[src/rtl/bus_pkg.sv]
// ----------------------------------------------------------------------------
// bus_pkg
// Purpose : shared types and constants for the QSPI port arbiter.
//   owner_t : which master owns the current transaction (I, D or U)
//   state_t : arbiter sequencer states
//   SZ_*    : access size encoding as {w, hw}
// ----------------------------------------------------------------------------
package bus_pkg;

    typedef enum logic [1:0] {
        OWN_I = 2'd0,
        OWN_D = 2'd1,
        OWN_U = 2'd2
    } owner_t;

    typedef enum logic [1:0] {
        ST_IDLE  = 2'd0,
        ST_START = 2'd1,
        ST_WAIT  = 2'd2,
        ST_RESP  = 2'd3
    } state_t;

    // Size encoding {w, hw}: byte when both are clear.
    localparam logic [1:0] SZ_B  = 2'b00;
    localparam logic [1:0] SZ_HW = 2'b01;
    localparam logic [1:0] SZ_W  = 2'b10;

endpackage

[src/rtl/bus_arb_pick.sv]
// ----------------------------------------------------------------------------
// bus_arb_pick
// Purpose : combinational owner selection for the QSPI port.
//   U has strict priority; I and D share the port round-robin, the master
//   that did not own the last I/D transaction wins a tie. Within D and U a
//   write beats a read; the read simply stays pending.
// Ports:
//   i_i_req            I read request
//   i_d_rd / i_d_wr    D read / write request
//   i_u_rd / i_u_wr    U read / write request
//   i_rr_last          last I/D owner served
//   o_owner            selected owner
//   o_valid            some request is pending
//   o_we               selected transaction is a write
// ----------------------------------------------------------------------------
module bus_arb_pick
    import bus_pkg::*;
(
    input  logic   i_i_req,
    input  logic   i_d_rd,
    input  logic   i_d_wr,
    input  logic   i_u_rd,
    input  logic   i_u_wr,
    input  owner_t i_rr_last,
    output owner_t o_owner,
    output logic   o_valid,
    output logic   o_we
);

    logic w_d_any;
    logic w_u_any;

    assign w_d_any = i_d_rd | i_d_wr;
    assign w_u_any = i_u_rd | i_u_wr;

    // Priority / round-robin owner selection.
    always_comb begin
        o_owner = OWN_I;
        o_valid = 1'b0;
        o_we    = 1'b0;
        if (w_u_any) begin
            o_owner = OWN_U;
            o_valid = 1'b1;
            o_we    = i_u_wr;
        end else if (i_i_req && w_d_any) begin
            o_valid = 1'b1;
            if (i_rr_last == OWN_I) begin
                o_owner = OWN_D;
                o_we    = i_d_wr;
            end else begin
                o_owner = OWN_I;
                o_we    = 1'b0;
            end
        end else if (i_i_req) begin
            o_owner = OWN_I;
            o_valid = 1'b1;
            o_we    = 1'b0;
        end else if (w_d_any) begin
            o_owner = OWN_D;
            o_valid = 1'b1;
            o_we    = i_d_wr;
        end else begin
            o_owner = OWN_I;
            o_valid = 1'b0;
            o_we    = 1'b0;
        end
    end

endmodule

[src/rtl/bus_arbiter.sv]
// ----------------------------------------------------------------------------
// bus_arbiter
// Purpose : sequences the single QSPI memory port among instruction fetch (I),
//   CPU load/store (D) and UART debug loader (U). One transaction at a time:
//   grant, latch command, one-cycle q_start, wait for q_done (or timeout),
//   one-cycle done/rdata/err back to the owner. All outputs are registered.
// Ports:
//   clk, rst_n                     clock, synchronous active-low reset
//   i_read_req/_w/_hw/_adr         I read request, size, address
//   d_read_req/d_write_req         D requests; d_w/d_hw size; d_adr, d_wdata
//   u_read_req/u_write_req         U requests (word); u_adr, u_wdata
//   i_done/d_done/u_done           one-cycle completion pulse per master
//   rdata, err                     read data / timeout flag, valid with done
//   q_start, q_we, q_w, q_hw       command to QSPI controller
//   q_adr, q_wdata                 address / write data to QSPI controller
//   q_done, q_rdata                completion and read data from QSPI
// ----------------------------------------------------------------------------
module bus_arbiter
    import bus_pkg::*;
#(
    parameter int TO_CYCLES = 4096,
    parameter int TO_W      = 12
) (
    input  logic        clk,
    input  logic        rst_n,
    input  logic        i_read_req,
    input  logic        i_read_w,
    input  logic        i_read_hw,
    input  logic [31:0] i_read_adr,
    input  logic        d_read_req,
    input  logic        d_write_req,
    input  logic        d_w,
    input  logic        d_hw,
    input  logic [31:0] d_adr,
    input  logic [31:0] d_wdata,
    input  logic        u_read_req,
    input  logic        u_write_req,
    input  logic [31:0] u_adr,
    input  logic [31:0] u_wdata,
    output logic        i_done,
    output logic        d_done,
    output logic        u_done,
    output logic [31:0] rdata,
    output logic        err,
    output logic        q_start,
    output logic        q_we,
    output logic        q_w,
    output logic        q_hw,
    output logic [31:0] q_adr,
    output logic [31:0] q_wdata,
    input  logic        q_done,
    input  logic [31:0] q_rdata
);

    state_t            r_state;
    owner_t            r_owner;
    owner_t            r_rr_last;
    logic [TO_W-1:0]   r_cnt;
    logic              r_i_done, r_d_done, r_u_done, r_err, r_q_start;
    logic              r_q_we, r_q_w, r_q_hw;
    logic [31:0]       r_rdata, r_q_adr, r_q_wdata;

    owner_t            w_pick_owner;
    logic              w_pick_valid;
    logic              w_pick_we;
    logic [1:0]        w_size;
    logic [31:0]       w_adr;
    logic [31:0]       w_wdata;

    bus_arb_pick u_pick (
        .i_i_req   (i_read_req),
        .i_d_rd    (d_read_req),
        .i_d_wr    (d_write_req),
        .i_u_rd    (u_read_req),
        .i_u_wr    (u_write_req),
        .i_rr_last (r_rr_last),
        .o_owner   (w_pick_owner),
        .o_valid   (w_pick_valid),
        .o_we      (w_pick_we)
    );

    // Command fields of the selected master; U is always a word access.
    always_comb begin
        w_size  = SZ_B;
        w_adr   = 32'd0;
        w_wdata = 32'd0;
        case (w_pick_owner)
            OWN_I: begin
                w_size  = {i_read_w, i_read_hw};
                w_adr   = i_read_adr;
                w_wdata = 32'd0;
            end
            OWN_D: begin
                w_size  = {d_w, d_hw};
                w_adr   = d_adr;
                w_wdata = w_pick_we ? d_wdata : 32'd0;
            end
            OWN_U: begin
                w_size  = SZ_W;
                w_adr   = u_adr;
                w_wdata = w_pick_we ? u_wdata : 32'd0;
            end
            default: begin
                w_size  = SZ_B;
                w_adr   = 32'd0;
                w_wdata = 32'd0;
            end
        endcase
    end

    // Transaction sequencer with latched command and registered responses.
    always_ff @(posedge clk) begin
        if (!rst_n) begin
            r_state   <= ST_IDLE;
            r_owner   <= OWN_I;
            r_rr_last <= OWN_D;
            r_cnt     <= '0;
            r_i_done  <= 1'b0;
            r_d_done  <= 1'b0;
            r_u_done  <= 1'b0;
            r_err     <= 1'b0;
            r_rdata   <= 32'd0;
            r_q_start <= 1'b0;
            r_q_we    <= 1'b0;
            r_q_w     <= 1'b0;
            r_q_hw    <= 1'b0;
            r_q_adr   <= 32'd0;
            r_q_wdata <= 32'd0;
        end else begin
            case (r_state)
                ST_IDLE: begin
                    if (w_pick_valid) begin
                        r_owner   <= w_pick_owner;
                        r_q_we    <= w_pick_we;
                        r_q_w     <= w_size[1];
                        r_q_hw    <= w_size[0];
                        r_q_adr   <= w_adr;
                        r_q_wdata <= w_wdata;
                        r_q_start <= 1'b1;
                        r_state   <= ST_START;
                    end
                end
                ST_START: begin
                    // Any q_done seen here belongs to nothing and is dropped.
                    r_q_start <= 1'b0;
                    r_cnt     <= '0;
                    r_state   <= ST_WAIT;
                end
                ST_WAIT: begin
                    if (q_done) begin
                        r_rdata  <= r_q_we ? 32'd0 : q_rdata;
                        r_err    <= 1'b0;
                        r_i_done <= (r_owner == OWN_I);
                        r_d_done <= (r_owner == OWN_D);
                        r_u_done <= (r_owner == OWN_U);
                        r_state  <= ST_RESP;
                    end else if (r_cnt == TO_W'(TO_CYCLES - 1)) begin
                        r_rdata  <= 32'd0;
                        r_err    <= 1'b1;
                        r_i_done <= (r_owner == OWN_I);
                        r_d_done <= (r_owner == OWN_D);
                        r_u_done <= (r_owner == OWN_U);
                        r_state  <= ST_RESP;
                    end else begin
                        r_cnt <= r_cnt + TO_W'(1);
                    end
                end
                ST_RESP: begin
                    r_i_done <= 1'b0;
                    r_d_done <= 1'b0;
                    r_u_done <= 1'b0;
                    r_err    <= 1'b0;
                    r_rdata  <= 32'd0;
                    // Round-robin history only tracks the I/D pair; U is absolute.
                    if (r_owner != OWN_U) begin
                        r_rr_last <= r_owner;
                    end
                    r_state <= ST_IDLE;
                end
                default: begin
                    r_state <= ST_IDLE;
                end
            endcase
        end
    end

    assign i_done  = r_i_done;
    assign d_done  = r_d_done;
    assign u_done  = r_u_done;
    assign rdata   = r_rdata;
    assign err     = r_err;
    assign q_start = r_q_start;
    assign q_we    = r_q_we;
    assign q_w     = r_q_w;
    assign q_hw    = r_q_hw;
    assign q_adr   = r_q_adr;
    assign q_wdata = r_q_wdata;

endmodule
[config.mk]
export PLATFORM = ihp-sg13g2
export DESIGN_NAME = bus_arbiter
export DESIGN_NICKNAME = d
export VERILOG_FILES = /design/src/rtl/bus_pkg.sv /design/src/rtl/bus_arb_pick.sv /design/src/rtl/bus_arbiter.sv
export SDC_FILE = /design/constraint.sdc
export NUM_CORES = 1
export LEC_CHECK = 0
export BUFFER_PORTS_ARGS = -buffer_cell sg13g2_buf_1
export CAP_MARGIN = 30
export CELL_PAD_IN_SITES_DETAIL_PLACEMENT = 0
export CELL_PAD_IN_SITES_GLOBAL_PLACEMENT = 2
export CORE_MARGIN = 20
export CORE_UTILIZATION = 30
export CTS_CLUSTER_DIAMETER = 80
export DETAILED_ROUTE_END_ITERATION = 16
export PLACE_DENSITY = 0.84
export SLEW_MARGIN = 5
export SYNTH_ARGS = -nofsm -noshare
export SYNTH_HDL_FRONTEND = slang
export SYNTH_SLANG_ARGS = --single-unit
[constraint.sdc]
create_clock -name clk -period 1.5 [get_ports clk]
set_input_delay 0.075 -clock clk [delete_from_list [all_inputs] [get_ports clk]]
set_output_delay 0.075 -clock clk [all_outputs]
set_load 0.1 [all_outputs]
==> flow_metrics.tcl, run 1 <==
set metrics [dict create \
    run_status "finished, violations left" \
    violations "hold timing, fanout limit" \
    tightestPinTransition_ns 0.480 \
    chipWidth_um 235 \
    final.min_clock_period_ns 1.40 \
    tritoncts "done" \
    gp_congestion 0.597 \
    drv.max_cap_violation_count 0 \
    worstSkewPairLatency_ns 0.37 \
    i_o_pins 308 \
    primary_ff_master_synth "dfrbpq_1" \
    tapcell.inserted 0 \
    area_delta_synth_final_pct 61.4 \
    p_leak_nw 1270 \
    min-delay-start "u_wdata[28]" \
    postSynthCellCount 671 \
    critPathLaunch "r_rr_last[0]" \
    multiInputGateArea_um2 4800 \
    synth.distinct_cells 29 \
    grt_start_max_net_pins 17 \
    detail_route.iter0.violations 276 \
    design.die.area_um2 55000 \
    design.core.area_um2 36700 \
    yosys_register_bits 122 \
    power.density_nw_per_um2 588 \
    fin_tns_setup_ns 0 \
    drtPass1Iterations 4 \
    report.final.slew_viol_count 0 \
    drv_fanout 1 \
    detail_route.drc_violations 0 \
    via_count_of_the_first_global_routing_pass 7254 \
    whs_ns -0.000737 \
    hp-class "in -> reg" \
    mapped_cell_area_um2 11400 \
    finalWirelength_mm 34.7 \
    report.final.hold_viol_count 1 \
    finalSetupViolations 0 \
    post_detailed_placement_half_perimeter_wirelength_mm 27.0 \
    num_rows 50 \
    period_share_pct 93.6 \
    cts_buffers 49 \
    fp.dieH_um 235 \
    h-tree-depth 5 \
    post-route-util_pct 49.9 \
    vdd.ir_drop.worst_uv 14000 \
    grt.total_usage_pct 8.33 \
    grt_setup_unrepaired "no" \
    antenna_diode_count 0 \
    storage_element_area_um2 5980 \
    cp_max_fo 7 \
    cts-root-buf "buf_8" \
    vias 6736 \
    syn-mean-instance-area_um2 16.9 \
    synth_top_cells_by_area "dfrbpq_1 53%, o21ai_1 8.5%, mux2_1 6.9%" \
    synth_top_area_share_pct 52.6 \
    cp.arrival_ns 1.63 \
    relSlewSlack_pct 80.9 \
    wl_per_cell_um 26.2 \
    grt_antenna_before_repair 0 \
    fillCellCount 2167 \
    yosys_warnings 1 \
    numPortBuffers 307 \
    ant_nets 0 \
    grt_pass1_wl_mm 52.0 \
    fin_nets 1523 \
    p_total_w 0.0108 \
    initial_core_util_pct 30.9 \
    drive_gt1_share_pct 4.91 \
    clk_pin_slew_ns 0.02 \
    cts.path.max_buffers 3 \
    path_class "reg -> reg" \
    synth.largest_area_cell "dfrbpq_1" \
    timing.critical_path.from_type "register" \
    drt-vias-per-instance 5.09 \
    worst-endpoint-required_ns 1.73 \
    setup.worst_path.end_class "register" \
    worst_r2r_startpoint "r_rr_last[0]" \
    fmaxAchievable_ghz 0.713 \
    yosysSeqAreaShare_pct 52.6 \
    grt_overflow_total 0 \
    cts.sinks 122 \
    clock_skew_ns 0.00916 \
]
-- report_power, final --
group / switching, W / total (W) / internal, W
registers: 0.0000645 / 0.00472 / 0.00466
logic: 0.00111 / 0.00165 / 0.000539
clock network: 0.00125 / 0.00442 / 0.00317
total: 0.00243 / 0.0108 / 0.00836
-- cell families (layout without fill, tap and decap cells) --
kind of cell / Yosys count / after routing / synth area share (%)
AO/OA/AOI/OAI: 195 / 195 / 17.3
AND/OR/NAND/NOR: 247 / 247 / 18.0
multiplexers: 43 / 43 / 6.87
other: 1 / 122 / 0.0639
buffers and inverters: 63 / 594 / 5.11
flip-flops: 122 / 122 / 52.6
-- registers in the layout, summed over array words and instances, names as in the netlist --
register and count:
q_w 1, rdata 32, d_done 1, err 1, q_start 1, r_rr_last 2
q_adr 32, r_owner 2, q_hw 1, q_we 1, r_cnt 12, q_wdata 32
i_done 1, r_state 2, u_done 1
-- final timing paths --
kind	slack, ns	depth (start not counted)	to
max	0.1	7	q_wdata[20]
min	-0.0007	3	q_wdata[28]
max reg2reg	0.1	7	q_wdata[20]
min reg2reg	0.28	2	q_wdata[30]
-- critical path, cell delays in order (launching register included) --
cell and delay, ns:
dfrbpq_1 0.18, o21ai_1 0.12, nor2b_1 0.15, buf_2 0.15
buf_4 0.15, a22oi_1 0.07, dlygate4sd3_1 0.39, o21ai_1 0.07
-- layout make-up --
cell class	instances	area share, %
timing repair buffer	528	27.7
clock buffer	49	8.20
multi-input combinational	485	26.2
tie	122	4.83
sequential	122	32.6
clock inverter	6	0.178
inverter	11	0.326
-- synthesized netlist by cell type, types with 2 or more instances --
cell type	instances
nand2_1	79
inv_1	11
o21ai_1	106
a21o_1	35
buf_8	7
dfrbpq_1	122
nor2b_1	5
nand4_1	4
a22oi_1	32
nand3b_1	2
nand3_1	9
and2_1	75
and3_1	2
nor2_1	58
nor3_1	6
a21oi_1	19
buf_2	16
mux2_1	43
buf_1	29
nor4_2	2
-- cell usage in the layout, fill, tap and decap left out, drive strengths merged, types with 20 or more instances in the layout --
cell type    count
a22oi           32
and2            75
buf            444
o21ai          106
a21oi           20
tiehi          122
a21o            36
dfrbpq         122
nor2            58
dlygate4sd3    133
nand2           80
mux2            43
-- layer usage --
metal   wire length [um]  GRT usage (%)
Metal3             15800           13.4
Metal2             18300           20.6
Metal5                 6              0
Metal4               647          0.112
-- repair_timing --
item / CTS / global route
gates resized for setup: 0 / 2
endpoints found under the setup margin: 0 / 10
hold buffers: 133 / 0
endpoints found under the hold margin: 96 / 0
setup buffers: 0 / 0
-- stage by stage --
stage	setup slack, ns	hold WS, ns	instance area, um^2	instances
3_3_place_gp	0.168	0.271	14600	1135
3_5_place_dp	0.116	0.275	14600	1135
6_report	0.0967	-0.000737	18300	1323
5_1_grt	0.000604	0.0104	18300	1323
4_1_cts	0.0463	0.000227	18300	1323
2_1_floorplan	0.325	0.221	12200	792
No activity file was read; power rests on OpenSTA's default activity.
==> run 2, diff against run 1 <==
==> constraint.sdc (replaced) <==
create_clock -name clk -period 1.5 [get_ports clk]
set_input_delay 0 -clock clk [delete_from_list [all_inputs] [get_ports clk]]
set_output_delay 0 -clock clk [all_outputs]
set_load 0.1 [all_outputs]
==> run 2 against run 1 <==
Against the previous run:
- power increased by 1.2%
- design area increased by 5.6%
- largest power group unchanged
- routed wire length increased by 4.2%
- the flow finishes with violations (fanout limit)
- via count increased by 4.1%
- first-iteration DRC count increased by 34%
- sequential share of layout area decreased by 1.7 points
- cell count increased by 4.3%
- count of clock-buffer cells in the layout unchanged
- non-clock buffer count increased by 57
- worst setup slack got worse by 0.0038 ns
- clock skew decreased by 0.0035 ns
- highest routed layer is now Metal4
- flip-flop and latch count unchanged
- largest cell class is now buffers
- critical path type unchanged
==> flow_metrics.tcl, run 2 (synthesis gave the netlist of run 1 again) <==
set metrics [dict create \
    drtPass1Iterations 4 \
    power.share.switching_pct 22.6 \
    grt_start_max_net_pins 17 \
    vdd.ir_drop.worst_uv 9650 \
    report.final.slew_viol_count 0 \
    finalSetupViolations 0 \
    tapcell.inserted 0 \
    numPortBuffers 307 \
    fmaxAchievable_ghz 0.711 \
    setup.worst_path.end_class "register" \
    layout.cells.most_common "buf_1" \
    run_status "finished, violations left" \
    cts-root-buf "buf_8" \
    tritoncts "done" \
    worst-endpoint-required_ns 1.74 \
    clock_skew_ns 0.00565 \
    ant_nets 0 \
    gp_congestion 0.596 \
    fp.dieH_um 235 \
    post-place-ws_ns 0.120 \
    numPlacedInstances 1124 \
    wl_per_cell_um 26.2 \
    worst_r2r_startpoint "r_rr_last[1]" \
    detail_route.drc_violations 0 \
    stdcell_count 1380 \
    hp-class "in -> reg" \
    initial_core_util_pct 30.9 \
    p_total_w 0.0109 \
    i_o_pins 308 \
    fin_tns_setup_ns 0 \
    internal_power_w 0.00846 \
    power.density_nw_per_um2 564 \
    vias 7011 \
    cp.arrival_ns 1.65 \
    min_to "q_adr[26]" \
    layout_common_cells "375 x buf_1, 201 x dlygate4sd3_1, 122 x dfrbpq_1, 122 x tiehi, 106 x o21ai_1" \
    design.die.area_um2 55000 \
    grt.total_usage_pct 8.63 \
    dpl_cell_area_um2 14500 \
    grt_antenna_before_repair 0 \
    drv_fanout 1 \
    reg2reg_to "q_adr[26]" \
    design.core.area_um2 36700 \
    area_delta_synth_final_pct 70.5 \
    worst-r2r-cell-count 7 \
    path_class "reg -> reg" \
    min-delay-start "u_read_req" \
    worstSkewPairLatency_ns 0.36 \
    timing.critical_path.from_type "register" \
    power.clock.fraction_pct 40.6 \
    timing.final.ws_setup_ns 0.0930 \
    detail_route.iter0.violations 370 \
    report.final.hold_viol_count 0 \
    cp_max_fo 8 \
    layout.cell_area.non_filler_um2 19400 \
    drive_gt1_share_pct 4.64 \
    violations "fanout limit" \
    relSlewSlack_pct 81.1 \
    period_share_pct 93.8 \
    grt_overflow_total 0 \
    cts.sinks 122 \
    via_count_of_the_first_global_routing_pass 7426 \
    fillCellCount 2036 \
    p_leak_nw 1250 \
    fin_nets 1580 \
    drt-vias-per-instance 5.08 \
    reg2reg_slack_ns 0.09 \
    post_detailed_placement_half_perimeter_wirelength_mm 26.5 \
    p_sw_w 0.00246 \
    chipWidth_um 235 \
    cts_buffers 49 \
    final.min_clock_period_ns 1.41 \
    min_path_cells 4 \
    cts.path.max_buffers 3 \
    post_cts.repair.setup_buffers 0 \
    sequentialPowerShare_pct 43.2 \
    h-tree-depth 5 \
    finalWirelength_mm 36.2 \
    grt_setup_unrepaired "no" \
    grt_pass1_wl_mm 53.8 \
    drv.max_cap_violation_count 0 \
    tightestPinTransition_ns 0.473 \
    clk_pin_slew_ns 0.02 \
    antenna_diode_count 0 \
    num_rows 50 \
    pwr-share-comb_pct 16.2 \
]
run 2: repair_timing:
item	CTS	global route
resized for setup	0	1
endpoints found under the setup margin	0	7
hold buffers	201	0
endpoints found under the hold margin	106	0
run 2: cell type report:
class	count	area, um^2	share of cell area [%]
clock buffers	49	1500	7.76
clock inverters	6	32.7	0.169
inverters	11	59.9	0.309
multi-input cells	485	4800	24.8
flip-flops and latches	122	5980	30.9
tie cells	122	885	4.57
repair buffers	585	6110	31.5
run 2: how the worst max path moves through the flow:
stage / from / depth (start not counted) / slack, ns / to
2_1_floorplan: r_cnt[7] / 6 / 0.33 / rdata[10]
3_3_place_gp: r_rr_last[1] / 7 / 0.17 / q_adr[7]
3_5_place_dp: r_state[0] / 6 / 0.12 / rdata[17]
4_1_cts: r_rr_last[1] / 7 / 0.03 / q_adr[26]
5_1_grt: r_state[0] / 6 / 0.005 / rdata[17]
6_report: r_rr_last[1] / 7 / 0.09 / q_adr[26]
run 2: stage by stage:
stage	hold WS, ns	util (%)
detailed placement	0.222	39.6
floorplan	0.146	-
global placement	0.220	39.6
CTS	0.00132	52.7
global route	0.0158	52.7
finish	0.0148	52.7
run 2: routing by layer:
metal / track usage, % / routed length, um / up-vias
Metal1: - / - / 3697
Metal2: 21.8 / 19200 / 3182
Metal3: 13.3 / 15900 / 132
Metal4: 0.407 / 1030 / 0
Metal5: 0 / 0 / -
run 2: power groups by stage:
stage               clock network [W]  registers, W  logic, W
detailed placement                  0       0.00476   0.00142
floorplan                           0       0.00536  0.000444
CTS                           0.00452       0.00472   0.00176
global placement                    0       0.00475   0.00142
finish                        0.00444       0.00472   0.00176
global route                  0.00469       0.00474   0.00188
run 2: critical path, stage by stage, from the launching register on:
cell	delay, ns
dfrbpq_1	0.18
o21ai_1	0.12
nor2b_2	0.15
buf_4	0.14
mux2_1	0.17
dlygate4sd3_1	0.39
nor2_1	0.06
o21ai_1	0.06
==> run 3, diff against run 2 <==
--- a/config.mk
+++ b/config.mk
@@ -5,15 +5,16 @@
 export SDC_FILE = /design/constraint.sdc
 export NUM_CORES = 1
 export LEC_CHECK = 0
+export ABC_AREA = 1
 export BUFFER_PORTS_ARGS = -buffer_cell sg13g2_buf_1
 export CAP_MARGIN = 30
 export CELL_PAD_IN_SITES_DETAIL_PLACEMENT = 0
 export CELL_PAD_IN_SITES_GLOBAL_PLACEMENT = 2
 export CORE_MARGIN = 20
-export CORE_UTILIZATION = 30
+export CORE_UTILIZATION = 29
 export CTS_CLUSTER_DIAMETER = 80
 export DETAILED_ROUTE_END_ITERATION = 16
-export PLACE_DENSITY = 0.84
+export PLACE_DENSITY = 0.83
 export SLEW_MARGIN = 5
 export SYNTH_ARGS = -nofsm -noshare
 export SYNTH_HDL_FRONTEND = slang
==> run 3 against run 2 <==
Against the previous run:
- the run still ends with fanout limit unresolved
- via count up 4.2%
- first-iteration DRC count down 20%
- core utilization up 0.055 points
- sequential share of layout area up 0.22 points
- fmax up 0.48%
- synthesized cell count up 0.45%
- global-route usage up 0.21 points
- critical endpoint is now rdata[16]
- largest cell class unchanged
==> flow_metrics.tcl, run 3 <==
set metrics [dict create \
    run_status "finished, violations left" \
    violations "fanout limit" \
    setup.worst_path.end_class "register" \
    mapped_cell_area_um2 10800 \
    initial_core_util_pct 29.7 \
    finalWirelength_mm 36.9 \
    fp.dieH_um 233 \
    design.core.area_um2 36500 \
    drive_gt1_share_pct 6.06 \
    relSlewSlack_pct 81.0 \
    vdd.ir_drop.worst_uv 16800 \
    report.final.hold_viol_count 0 \
    drt-vias-per-instance 5.15 \
    path_class "reg -> reg" \
    wl_per_cell_um 26.0 \
    postSynthCellCount 674 \
    cts-root-buf "buf_8" \
    grt_start_max_net_pins 17 \
    num_rows 50 \
    detail_route.iter0.violations 297 \
    via_count_of_the_first_global_routing_pass 7837 \
    clk_pin_slew_ns 0.02 \
    fin_nets 1619 \
    fin_tns_setup_ns 0 \
    post-place-ws_ns 0.00748 \
    crit_path_cell_trace "inv_1 > nor2_2 > inv_1 > buf_1 > nor3_2 > buf_2 > nand2_1 > dlygate4sd3_1 > a21oi_1" \
    vias 7308 \
    grt_overflow_total 0 \
    grt_antenna_before_repair 0 \
    drv.max_cap_violation_count 0 \
    yosys_register_bits 122 \
    ant_nets 0 \
    grt_busiest_layer "Metal2" \
    synth.distinct_cells 26 \
    tightestPinTransition_ns 0.476 \
    h-tree-depth 5 \
    grt_setup_unrepaired "yes" \
    worst_r2r_startpoint "r_state[1]" \
    globalRoutemetal3Util_pct 15.9 \
    fmaxAchievable_ghz 0.714 \
    tapcell.inserted 0 \
    synth_top_cells_by_area "dfrbpq_1 55%, a21oi_1 10%, nand2_1 10%" \
    hp-class "in -> reg" \
    layout.cells.most_common "buf_1" \
    finalSetupViolations 0 \
    chipWidth_um 233 \
    drtPass1Iterations 4 \
    yosysSeqAreaShare_pct 55.1 \
    cp.arrival_ns 1.65 \
    clock_skew_ns 0.0147 \
    primary_ff_master_synth "dfrbpq_1" \
    synth_common_cells "149 x nand2_1, 123 x a21oi_1, 122 x dfrbpq_1" \
    stdcell_count 1419 \
    report.final.slew_viol_count 0 \
    power.density_nw_per_um2 572 \
    slowest_delay_ns 0.38 \
    yosys_warnings 1 \
    grt.total_usage_pct 8.84 \
    synth_top_area_share_pct 55.1 \
    cts_buffers 49 \
    reg2reg_to "rdata[16]" \
    numPlacedInstances 1145 \
    gr_util_metal4_pct 0.489 \
    library_cell_with_the_highest_instance_count_after_synthesis "nand2_1" \
    cts.sinks 122 \
    reg2reg_slack_ns 0.1 \
    numPortBuffers 307 \
    design.die.area_um2 54500 \
    gp_congestion 0.645 \
    layout_common_cells "401 x buf_1, 201 x dlygate4sd3_1, 148 x nand2_1" \
    grt_use_metal2_pct 19.1 \
    grt_pass1_wl_mm 54.6 \
    layout.cell_area.non_filler_um2 19200 \
    min_path_cells 4 \
    min_to "r_owner[1]" \
    worstSkewPairLatency_ns 0.37 \
    i_o_pins 308 \
    worst-endpoint-required_ns 1.75 \
    p_leak_nw 1230 \
    cp_max_fo 4 \
    timing.final.ws_setup_ns 0.0997 \
    detail_route.drc_violations 0 \
    period_share_pct 93.4 \
    tritoncts "done" \
    syn-mean-instance-area_um2 16.1 \
    synth.largest_area_cell "dfrbpq_1" \
    timing.critical_path.from_type "register" \
    min-delay-start "u_read_req" \
    drv_fanout 1 \
    post-route-util_pct 52.8 \
    area_delta_synth_final_pct 77.5 \
    post_detailed_placement_half_perimeter_wirelength_mm 26.4 \
    dpl_cell_area_um2 14200 \
    critical_path.most_common_cell "inv_1" \
    cts.path.max_buffers 3 \
    timing.critical_path.slowest_stage_cell "dlygate4sd3_1" \
    antenna_diode_count 0 \
    final.min_clock_period_ns 1.40 \
    worst-r2r-cell-count 9 \
]
-- run 3: worst max-delay path: cells and delay by family (launching register included) --
| kind | cells | cell delay (ns) |
|---|---|---|
| compound gates | 1 | 0.07 |
| simple gates | 3 | 0.26 |
| flops | 1 | 0.21 |
| buf+inv | 5 | 0.75 |
-- run 3: cells by family after synthesis --
group,count (synthesis),share of synthesized area [%]
AOI/OAI and AO/OA,223,20.7
and+or+nand+nor,250,18.6
buffers and inverters,78,5.52
other,1,0.0669
DFF,122,55.1
-- run 3: per-stage QoR --
step	total power, W	hold WS, ns
finish	0.0110	0.0538
detailed placement	0.00624	0.174
global route	0.0114	0.0468
global placement	0.00624	0.172
CTS	0.0110	0.0316
floorplan	0.00581	0.110
-- run 3: report_power, final --
| part | total, W | switching (W) | internal, W |
|---|---|---|---|
| sequential | 0.00473 | 0.0000675 | 0.00466 |
| combinational | 0.00185 | 0.00121 | 0.000634 |
| clock | 0.00444 | 0.00127 | 0.00317 |
-- run 3: worst max path at each step --
| stage | from | endpoint | slack (ns) | cells after the start |
|---|---|---|---|---|
| finish | r_state[1] | rdata[16] | 0.1 | 9 |
| CTS | r_cnt[1] | rdata[27] | 0.002 | 10 |
| detailed placement | r_cnt[1] | rdata[12] | 0.007 | 10 |
| floorplan | r_cnt[1] | err | 0.17 | 11 |
| global route | r_cnt[0] | u_done | -0.03 | 9 |
| global placement | r_cnt[1] | rdata[24] | 0.06 | 10 |
-- run 3: repair_timing --
| action | 4_1_cts | 5_1_grt |
|---|---|---|
| setup buffers | 0 | 18 |
| endpoints found under the setup margin | 0 | 81 |
| hold buffers | 201 | 0 |
| hold endpoints to repair | 100 | 0 |
| resized for setup | 0 | 23 |
-- run 3: layout make-up --
| type | instances | area (um^2) |
|---|---|---|
| flip-flops and latches | 122 | 5980 |
| tie cells | 122 | 885 |
| inverters | 25 | 140 |
| repair buffers | 622 | 6430 |
| multi-input cells | 473 | 4280 |
| clock buffers | 49 | 1500 |
| fillers | 2010 | 17200 |
| clock inverters | 6 | 32.7 |
-- run 3: layer usage --
| layer | vias to the layer above | wire length [um] |
|---|---|---|
| Metal1 | 3803 | - |
| Metal2 | 3333 | 16900 |
| Metal3 | 166 | 18600 |
| Metal4 | 6 | 1200 |
| Metal5 | - | 223 |
